File: src/rtl/pipe_stage_bank_pkg.sv
// Shared definitions for the pipeline stage register bank: bubble instruction,
// stage indices and the bank's reset/drain/run state encoding.
package pipeline_structs_defs;

  localparam int          N_STAGES   = 4;
  localparam logic [31:0] NOP_IR_DEF = 32'h0000_0013;

  // Last value of the drain counter; the bank spends DRAIN_LAST+1 cycles draining.
  localparam logic [1:0]  DRAIN_LAST = 2'd2;

  typedef enum logic [1:0] {
    IFDE  = 2'd0,
    DEEX  = 2'd1,
    EXMEM = 2'd2,
    MEMWB = 2'd3
  } stage_idx_t;

  typedef enum logic [1:0] {
    RESET = 2'd0,
    DRAIN = 2'd1,
    RUN   = 2'd2
  } pipe_bank_state_t;

endpackage

File: src/rtl/pipe_stage_bank_stage_reg.sv
// One pipeline stage register: flush > enable > hold, with optional bubble and
// stall counters built only when PIPE_STAGE_PERF_CNT_EN is defined.
module pipe_stage_reg
  import pipeline_structs_defs::*;
#(
  parameter int               WIDTH  = 32,
  parameter logic [WIDTH-1:0] NOP_IR = WIDTH'(NOP_IR_DEF),
  parameter int               CNT_W  = 16
) (
  input  logic             i_clk,
  input  logic             i_rst_n,
  input  logic             i_flush,
  input  logic             i_en,
  input  logic             i_run_state,
  input  logic [WIDTH-1:0] i_d_ir,
  input  logic [WIDTH-1:0] i_d_pc,
  input  logic             i_d_vld,
  output logic [WIDTH-1:0] o_q_ir,
  output logic [WIDTH-1:0] o_q_pc,
  output logic             o_q_vld,
  output logic [CNT_W-1:0] o_bubble_cnt,
  output logic [CNT_W-1:0] o_stall_cnt
);

  logic [WIDTH-1:0] r_ir;
  logic [WIDTH-1:0] r_pc;
  logic             r_vld;

  always_ff @(posedge i_clk) begin
    if (!i_rst_n || i_flush) begin
      r_ir  <= NOP_IR;
      r_pc  <= '0;
      r_vld <= 1'b0;
    end else if (i_en) begin
      r_ir  <= i_d_ir;
      r_pc  <= i_d_pc;
      r_vld <= i_d_vld;
    end
  end

  assign o_q_ir  = r_ir;
  assign o_q_pc  = r_pc;
  assign o_q_vld = r_vld;

`ifdef PIPE_STAGE_PERF_CNT_EN
  logic [CNT_W-1:0] r_bubble_cnt;
  logic [CNT_W-1:0] r_stall_cnt;
  logic             w_stall;

  // Stalls are only meaningful once the bank is running; drain flushes are bubbles.
  assign w_stall = i_run_state & ~i_en & ~i_flush;

  always_ff @(posedge i_clk) begin
    if (!i_rst_n) begin
      r_bubble_cnt <= '0;
      r_stall_cnt  <= '0;
    end else begin
      if (i_flush && (r_bubble_cnt != '1)) r_bubble_cnt <= r_bubble_cnt + CNT_W'(1);
      if (w_stall && (r_stall_cnt != '1))  r_stall_cnt  <= r_stall_cnt + CNT_W'(1);
    end
  end

  assign o_bubble_cnt = r_bubble_cnt;
  assign o_stall_cnt  = r_stall_cnt;
`else
  logic w_unused_run;

  assign w_unused_run = i_run_state;
  assign o_bubble_cnt = '0;
  assign o_stall_cnt  = '0;
`endif

endmodule

File: src/rtl/pipe_stage_bank.sv
// Four-stage pipeline register bank (IFDE, DEEX, EXMEM, MEMWB) with a post-reset
// drain sequencer. Optional perf counters: define PIPE_STAGE_PERF_CNT_EN.
module pipe_stage_bank
  import pipeline_structs_defs::*;
#(
  parameter int               WIDTH  = 32,
  parameter logic [WIDTH-1:0] NOP_IR = WIDTH'(NOP_IR_DEF),
  parameter int               CNT_W  = 16
) (
  input  logic                  CLK,
  input  logic                  RST_N,
  input  logic [3:0]            en,
  input  logic [3:0]            fl,
  input  logic [4*WIDTH-1:0]    d_ir,
  input  logic [4*WIDTH-1:0]    d_pc,
  input  logic [3:0]            d_vld,
  output logic [4*WIDTH-1:0]    q_ir,
  output logic [4*WIDTH-1:0]    q_pc,
  output logic [3:0]            q_vld,
  output logic                  run,
  output logic                  pipe_empty,
  output logic [4*CNT_W-1:0]    bubble_cnt,
  output logic [4*CNT_W-1:0]    stall_cnt,
  output logic [1:0]            o_dbg_state
);

  pipe_bank_state_t r_state;
  pipe_bank_state_t w_state_nxt;
  logic [1:0]       r_drain_cnt;
  logic [1:0]       w_drain_cnt_nxt;
  logic             r_run;
  logic             w_drain;
  logic             w_run_state;
  logic [3:0]       w_flush;

  always_ff @(posedge CLK) begin
    if (!RST_N) begin
      r_state     <= RESET;
      r_drain_cnt <= '0;
      r_run       <= 1'b0;
    end else begin
      r_state     <= w_state_nxt;
      r_drain_cnt <= w_drain_cnt_nxt;
      r_run       <= (w_state_nxt == RUN);
    end
  end

  always_comb begin
    w_state_nxt     = r_state;
    w_drain_cnt_nxt = r_drain_cnt;
    case (r_state)
      RESET: begin
        w_state_nxt     = DRAIN;
        w_drain_cnt_nxt = '0;
      end
      DRAIN: begin
        if (r_drain_cnt == DRAIN_LAST) begin
          w_state_nxt     = RUN;
          w_drain_cnt_nxt = '0;
        end else begin
          w_drain_cnt_nxt = r_drain_cnt + 2'd1;
        end
      end
      RUN: begin
        w_state_nxt = RUN;
      end
      default: begin
        w_state_nxt     = RESET;
        w_drain_cnt_nxt = '0;
      end
    endcase
  end

  assign w_drain     = (r_state == DRAIN);
  assign w_run_state = (r_state == RUN);

  // The fetch stage keeps accepting during drain; downstream stages are forced to bubbles.
  assign w_flush[int'(IFDE)]  = fl[int'(IFDE)];
  assign w_flush[int'(DEEX)]  = fl[int'(DEEX)]  | w_drain;
  assign w_flush[int'(EXMEM)] = fl[int'(EXMEM)] | w_drain;
  assign w_flush[int'(MEMWB)] = fl[int'(MEMWB)] | w_drain;

  for (genvar k = 0; k < N_STAGES; k++) begin : g_stage
    pipe_stage_reg #(
      .WIDTH  (WIDTH),
      .NOP_IR (NOP_IR),
      .CNT_W  (CNT_W)
    ) u_stage (
      .i_clk        (CLK),
      .i_rst_n      (RST_N),
      .i_flush      (w_flush[k]),
      .i_en         (en[k]),
      .i_run_state  (w_run_state),
      .i_d_ir       (d_ir[k*WIDTH +: WIDTH]),
      .i_d_pc       (d_pc[k*WIDTH +: WIDTH]),
      .i_d_vld      (d_vld[k]),
      .o_q_ir       (q_ir[k*WIDTH +: WIDTH]),
      .o_q_pc       (q_pc[k*WIDTH +: WIDTH]),
      .o_q_vld      (q_vld[k]),
      .o_bubble_cnt (bubble_cnt[k*CNT_W +: CNT_W]),
      .o_stall_cnt  (stall_cnt[k*CNT_W +: CNT_W])
    );
  end

  assign run         = r_run;
  assign pipe_empty  = ~|q_vld;
  assign o_dbg_state = r_state;

endmodule

File: config.mk
export PLATFORM = ihp-sg13g2
export DESIGN_NAME = pipe_stage_bank
export DESIGN_NICKNAME = d
export VERILOG_FILES = /design/src/rtl/pipe_stage_bank_pkg.sv /design/src/rtl/pipe_stage_bank_stage_reg.sv /design/src/rtl/pipe_stage_bank.sv
export SDC_FILE = /design/constraint.sdc
export NUM_CORES = 1
export LEC_CHECK = 0
export ABC_AREA = 1
export BUFFER_PORTS_ARGS = -buffer_cell sg13g2_buf_1
export CORE_MARGIN = 20
export CORE_UTILIZATION = 49
export DETAILED_ROUTE_END_ITERATION = 8
export PLACE_DENSITY = 0.83
export SYNTH_ARGS = -nofsm -noshare
export SYNTH_HDL_FRONTEND = slang
export SYNTH_HIERARCHICAL = 1
export SYNTH_SLANG_ARGS = --single-unit
File: constraint.sdc
create_clock -name CLK -period 0.9 [get_ports CLK]
set_input_delay 0.135 -clock CLK [delete_from_list [all_inputs] [get_ports CLK]]
set_output_delay 0.135 -clock CLK [all_outputs]
set_load 0.01 [all_outputs]
==> results of run 1 <==
==> final timing paths <==
path / to / slack (ns) / cells after the start
max: g_stage[3].u_stage/o_q_pc[17]$_SDFFE_PP0P_ / -0.14 / 9
min: g_stage[2].u_stage/o_q_ir[24]$_SDFFE_PP0P_ / 0.02 / 3
max reg2reg: g_stage[3].u_stage/o_q_pc[17]$_SDFFE_PP0P_ / -0.14 / 9
min reg2reg: g_stage[2].u_stage/o_q_ir[8]$_SDFFE_PP0P_ / 0.30 / 2
==> sequential cells by signal, summed over array words and instances (netlist names) <==
signal	flops
r_drain_cnt	2
g_stage.u_stage/o_q_vld	4
g_stage.u_stage/o_q_pc	128
o_dbg_state	2
g_stage.u_stage/o_q_ir	128
==> synthesized netlist by cell type, drive strengths merged <==
master | n | area share
nor2 | 9 | 0.0031
nand3 | 13 | 0.0050
dfrbpq | 264 | 0.55
nor4 | 1 | 0.00046
tiehi | 5 | 0.0015
nand2b | 9 | 0.0044
nor2b | 1 | 0.00039
tielo | 4 | 0.0012
a21oi | 248 | 0.15
buf | 213 | 0.12
inv | 11 | 0.0031
nand2 | 530 | 0.16
==> area by class of cell <==
type / count / area share
multi-input combinational: 811 / 0.2214
clock buffer: 49 / 0.05785
sequential: 264 / 0.3694
timing repair buffer: 869 / 0.2681
tie: 392 / 0.08121
inverter: 11 / 0.002072
==> cell families (layout without fill, tap and decap cells) <==
family | Yosys count | in the layout | synth area share
and+or+nand+nor | 563 | 563 | 0.1772
AOI/OAI and AO/OA | 248 | 248 | 0.1513
DFF | 264 | 264 | 0.5504
buffers and inverters | 224 | 929 | 0.1183
other | 9 | 392 | 0.002780
==> worst register-to-register path, stage delays in order (launching register included) <==
cell and delay (ns):
dfrbpq_2 0.19, inv_4 0.03, nand2_2 0.04, buf_8 0.08
nand2b_1 0.07, nand2b_2 0.15, buf_8 0.11, buf_16 0.09
buf_16 0.08, a21oi_2 0.09
==> layer usage <==
layer   global-route usage  up-vias  wire, um
Metal3              0.2080     1028     32280
Metal1                   -     6052         -
Metal4             0.02370       24      8777
Metal2              0.3882     6425     43180
Metal5                   0        -       296
==> timing repair <==
| item | CTS | global route |
|---|---|---|
| resized for setup | 40 | 48 |
| hold buffers | 139 | 14 |
| endpoints found under the hold margin | 139 | 14 |
| pin swaps | 3 | 1 |
| setup endpoints to repair | 155 | 194 |
| setup buffers | 9 | 11 |
==> power groups by stage <==
stage          clock network (W)  registers [W]  logic, W
6_report                  0.0111         0.0163   0.00272
5_1_grt                   0.0115         0.0163   0.00289
4_1_cts                   0.0109         0.0163   0.00230
3_5_place_dp                   0         0.0164   0.00181
3_3_place_gp                   0         0.0164   0.00178
2_1_floorplan                  0         0.0164   0.00123
==> stage by stage <==
| stage | hold WS [ns] | power (W) | instance area [um^2] | cells | util |
|---|---|---|---|---|---|
| after floorplan | 0.2253 | 0.01764 | 26280 | 1691 | - |
| after global placement | 0.2854 | 0.01816 | 29390 | 2178 | 0.6245 |
| after detailed placement | 0.2896 | 0.01820 | 29390 | 2178 | 0.6245 |
| after CTS | 0.0001510 | 0.02942 | 34210 | 2373 | 0.7270 |
| after global routing | -0.004646 | 0.03064 | 35030 | 2396 | 0.7445 |
| final | 0.02452 | 0.03007 | 35030 | 2396 | 0.7445 |
==> summary.txt, run 1 <==
Finish
  • Commonest non-fill, non-tap cell in the layout: buf_1
  • Synth-to-Final Area Change: 49.09%
  • Fill cell count: ~1800
  • Diodes inserted: 0
  • Area used by multi-input combinational logic: between 7000 and 8000 um^2
  • Share of layout cells above drive strength 1: 0.1732
  • Register area: 12940 um^2
  • Most frequent cells in the layout: 612 x buf_1, 529 x nand2_1, 264 x tiehi
  • Final net count: around 2700

STA
  • Final slew viol count: 0
  • Final worst slack: -0.1388 ns
  • Post-layout min period: about 1.0 ns
  • Final setup TNS: -11.87 ns
  • Peak Freq: ~960 MHz
  • Final Setup Violations: roughly 190
  • Slew at the pin with the worst max-slew slack: 0.1885 ns
  • Tcrit/Tclk final: 1.154
  • Max-fanout violation count: 0
  • Final hold viol count: 0
  • Clock Skews: around 0.012 ns
  • Relative slew slack: 0.9248
  • RSZ-0062 raised after global routing: yes

Setup path
  • CP Data Required Time: 1.07 ns
  • Critical path buffers and inverters: 5
  • Timing startpoint of the critical path: o_dbg_state[1]$_SDFF_PN0_
  • CP Max Fanout: 8
  • CP max stage cell: dfrbpq_2
  • Reg-to-reg startpoint: o_dbg_state[1]$_SDFF_PN0_
  • Crit-path leading delay family: buffers and inverters
  • CP arrival: ~1.2 ns
  • Startpoint types: flip-flop
  • Critical Path, Cell by Cell: inv_4, nand2_2, buf_8, nand2b_1, nand2b_2, buf_8, buf_16, buf_16, a21oi_2
  • Max stage delay on crit path: roughly 0.19 ns
  • Setup crit end kind: flip-flop
  • Kind of critical path: reg -> reg

Power
  • Pwr dens: approximately 860 nW/um^2
  • Net Sw Power: roughly 0.0055 W
  • Sw Share: 0.1842
  • Logic pwr share: 0.091
  • Sequential share of power: 0.541
  • LEAKAGE: roughly 1100 nW
  • Worst vdd ir: between 0.02 and 0.03 V
  • Pint: ~0.025 W
  • Clock share of power: 0.368

Place
  • # port buffers: 533
  • Hpwl dp: 53.10 mm
  • GP Congestion: 0.6445
  • Pre-CTS setup slack: -0.1158 ns

Logic synthesis
  • Ys Warns: 7
  • Syn Std Cell Area: between 20000 and 25000 um^2
  • Synth unique cells: 22
  • Post-synthesis cell count: approximately 1300
  • Yosys reg bits: ~260
  • Post-Syn Area per Cell: ~18 um^2
  • Register area share after synthesis: 0.5504

CTS
  • Clock Sinks: around 260
  • CTS Buf Count: 42
  • CTS tree: done
  • Clock root cell: buf_8
  • Clock transition at path regs: about 0.03 ns
  • H-tree depth: 3
  • Worst-case clock buffer depth: 3
  • Worst skew pair latency: between 0.3 and 0.4 ns

Worst hold path
  • Hold path start: d_ir[88]
  • HP Class: in -> reg

Global route
  • Initial antenna violation count: 0
  • First-pass GRT wire length: between 100 and 150 mm
  • Vias in the first global route: between 10000 and 15000
  • Total global-route track usage: 0.1495
  • GR Overflow Total: 0
  • Largest net degree at the start of global routing: 9

Detailed routing
  • First DRT Iteration DRCs: roughly 1200
  • Drt drc: 0
  • Drt pass-1 iters: 5
  • Antenna viol nets, final: 0
  • Final WL: between 80 and 90 mm
  • Drt via density: 5.646
  • Routed wire length per instance: 35.28 um
  • Vias post-DR: 13529

Status
  • Status: finished with violations
  • Failing checks: negative setup slack

Die
  • Die footprint: between 60000 and 70000 um^2
  • # IOs: 662
  • Core area: about 47000 um^2
  • Rows: 57
  • DIE WIDTH: between 200 and 300 um
  • Tapcells: 0
  • Initial core utilization: 0.4994
  • Die height: 259.0 um

Job
  • Max-cap violations: 0
No activity file was read; power rests on OpenSTA's default activity.
==> run 2, diff against run 1 <==
- CELL_PAD_IN_SITES_DETAIL_PLACEMENT: unset -> 1
- CELL_PAD_IN_SITES_GLOBAL_PLACEMENT: unset -> 1
- CORE_UTILIZATION: 49 -> 37
- PLACE_DENSITY: 0.83 -> unset
- PLACE_DENSITY_LB_ADDON: unset -> 0.1
==> summary.txt, run 2 (synthesis results as in run 1) <==
Worst hold path
  • HP Class: in -> reg

Die
  • Rows: 65 (+14%)
  • Tapcells: 0 (unchanged)
  • Die height: 292.0 um (+13%)
  • Core area: 61800 um^2 (+31%)
  • DIE WIDTH: 292.0 um (+13%)
  • Die footprint: 85270 um^2 (+27%)
  • # IOs: 662 (unchanged)
  • Initial core utilization: 0.3802 (-0.1191)

STA
  • Final hold viol count: 0 (unchanged)
  • Max-fanout violation count: 0 (unchanged)
  • Slew at the pin with the worst max-slew slack: 0.1675 ns (-0.02097 ns)
  • Clock Skews: 0.007073 ns (-0.004667 ns)
  • Post-layout min period: 0.9424 ns (-0.09648 ns)
  • Tcrit/Tclk final: 1.047 (-0.1072)
  • Final worst slack: -0.04235 ns (+0.09648 ns)
  • RSZ-0062 raised after global routing: yes
  • WHS: 0.01740 ns (-0.007124 ns)
  • Peak Freq: 1061 MHz (+10%)
  • Final Setup Violations: 137 (-26%)
  • Relative slew slack: 0.9332 (+0.008364)
  • Final slew viol count: 0 (unchanged)

Detailed routing
  • Routed Metal4 length: 1.266 mm (-86%)
  • Antenna viol nets, final: 0 (unchanged)
  • Routed wire length per instance: 30.60 um (-13%)
  • Final WL: 73.57 mm (-13%)
  • Wl on Metal2: 40.16 mm (-7.0%)
  • Drt via density: 4.755 (-16%)
  • Metal3 WL: 32.14 mm (-0.43%)
  • Vias post-DR: 11432 (-16%)
  • Drt pass-1 iters: 4 (-1)
  • First DRT Iteration DRCs: 510 (-59%)
  • Drt drc: 0 (unchanged)

Global route
  • Vias in the first global route: 12722 (-2.9%)
  • First-pass GRT wire length: 104.2 mm (-6.3%)
  • Total global-route track usage: 0.1088 (-0.04077)
  • Largest net degree at the start of global routing: 9 (unchanged)
  • GR Overflow Total: 0 (unchanged)
  • Initial antenna violation count: 0 (unchanged)

CTS
  • Clock Sinks: 264 (unchanged)
  • CTS Buf Count: 42 (unchanged)
  • Worst-case clock buffer depth: 3 (unchanged)
  • H-tree depth: 3 (unchanged)
  • CTS tree: done
  • Clock transition at path regs: 0.03 ns (about the same)
  • Clock root cell: buf_8
  • Worst skew pair latency: 0.30 ns (about the same)

Status
  • Status: finished with violations
  • Failing checks: negative setup slack

Finish
  • Diodes inserted: 0 (unchanged)
  • Share of layout cells above drive strength 1: 0.1776 (+0.004415)
  • Post-route design area: 35520 um^2 (+1.4%)
  • Final net count: 2669 (+0.30%)
  • Commonest non-fill, non-tap cell in the layout: buf_1
  • Synth-to-Final Area Change: 51.15%
  • Most frequent cells in the layout: 595 x buf_1, 529 x nand2_1, 264 x tiehi

Power
  • Clock share of power: 0.363 (-0.005)
  • Sequential share of power: 0.547 (+0.006)
  • Worst vdd ir: 0.02506 V (-16%)
  • Sw Share: 0.1725 (-0.01167)
  • Net Sw Power: 0.005129 W (-7.4%)
  • LEAKAGE: 1672 nW (+55%)
  • Pwr dens: 837.3 nW/um^2 (-2.4%)
  • Pint: 0.02461 W (+0.32%)
  • Logic pwr share: 0.090 (about the same)

Setup path
  • Max stage delay on crit path: 0.20 ns (about the same)
  • Critical Path, Cell by Cell: inv_4, nand2_2, nand2b_1, nand2b_2, buf_8, buf_16, a21oi_2
  • CP Data Required Time: 1.08 ns (about the same)
  • CP max stage cell: dfrbpq_2
  • CP Max Fanout: 8 (unchanged)
  • Startpoint types: flip-flop
  • Kind of critical path: reg -> reg
  • CP arrival: 1.12 ns (-0.09 ns)
  • Setup crit end kind: flip-flop

Place
  • Hpwl dp: 58.70 mm (+11%)
  • GP Congestion: 0.6286 (-2.5%)
  • # port buffers: 533 (unchanged)
  • DP Area: 29480 um^2 (+0.32%)

Job
  • Max-cap violations: 0 (unchanged)
-- run 2: cell count changes in the layout (fill, tap and decap cells not counted), sizes merged --
| cell | before | now |
|---|---|---|
| buf | 765 | 758 |
| dlygate4sd3 | 153 | 168 |
-- run 2: layout make-up --
class / instances / area (um^2)
Clock buffer: 49 / 2027
Fill cell: 4097 / 26280
Inverter: 11 / 72.58
Multi-Input combinational cell: 811 / 7764
Sequential cell: 264 / 12940
Tie cell: 392 / 2845
Timing Repair Buffer: 877 / 9869
-- run 2: routing by layer --
metal   track usage  vias up  part of all wire
Metal1            -     6070                 -
Metal2       0.2716     5235              0.55
Metal4     0.003333        4             0.017
Metal5            0        -          0.000095
Metal3       0.1710      123              0.44
-- run 2: power by group through the flow --
stage	clock (W)	sequential, W	combinational [W]
floorplan	0	0.0164	0.00123
global placement	0	0.0164	0.00189
detailed placement	0	0.0164	0.00191
CTS	0.0110	0.0163	0.00248
global route	0.0114	0.0163	0.00291
finish	0.0108	0.0163	0.00268
-- run 2: worst max-delay path: cells and delay by family, from the launching register on --
kind                   cells  cell delay [ns]
buffers and inverters      3             0.26
DFF                        1             0.20
and+or+nand+nor            3             0.31
AOI/OAI and AO/OA          1             0.05
-- run 2: per-stage QoR --
stage / worst slack [ns] / TNS [ns] / util / instances / power [W]
2_1_floorplan: 0.04520 / 0 / - / 1691 / 0.01764
3_3_place_gp: -0.06175 / -2.982 / 0.4770 / 2166 / 0.01827
3_5_place_dp: -0.1542 / -7.894 / 0.4771 / 2167 / 0.01829
6_report: -0.04235 / -3.050 / 0.5747 / 2404 / 0.02974
5_1_grt: -0.1234 / -14.39 / 0.5747 / 2404 / 0.03057
4_1_cts: -0.05193 / -3.884 / 0.5635 / 2390 / 0.02972
-- run 2: final timing paths --
kind	startpoint	end	slack, ns	depth (start not counted)
max	o_dbg_state[1]$_SDFF_PN0_	g_stage[3].u_stage/o_q_pc[10]$_SDFFE_PP0P_	-0.04	7
min	d_pc[105]	g_stage[3].u_stage/o_q_pc[9]$_SDFFE_PP0P_	0.02	3
max reg2reg	o_dbg_state[1]$_SDFF_PN0_	g_stage[3].u_stage/o_q_pc[10]$_SDFFE_PP0P_	-0.04	7
min reg2reg	g_stage[3].u_stage/o_q_pc[21]$_SDFFE_PP0P_	g_stage[3].u_stage/o_q_pc[21]$_SDFFE_PP0P_	0.30	2
-- run 2: what timing repair did --
| action | CTS | global route |
|---|---|---|
| gates resized for setup | 61 | 36 |
| setup buffers | 13 | 9 |
| hold buffers | 161 | 7 |
| endpoints found under the hold margin | 161 | 7 |
| pin swaps | 1 | 4 |
| setup endpoints to repair | 164 | 179 |
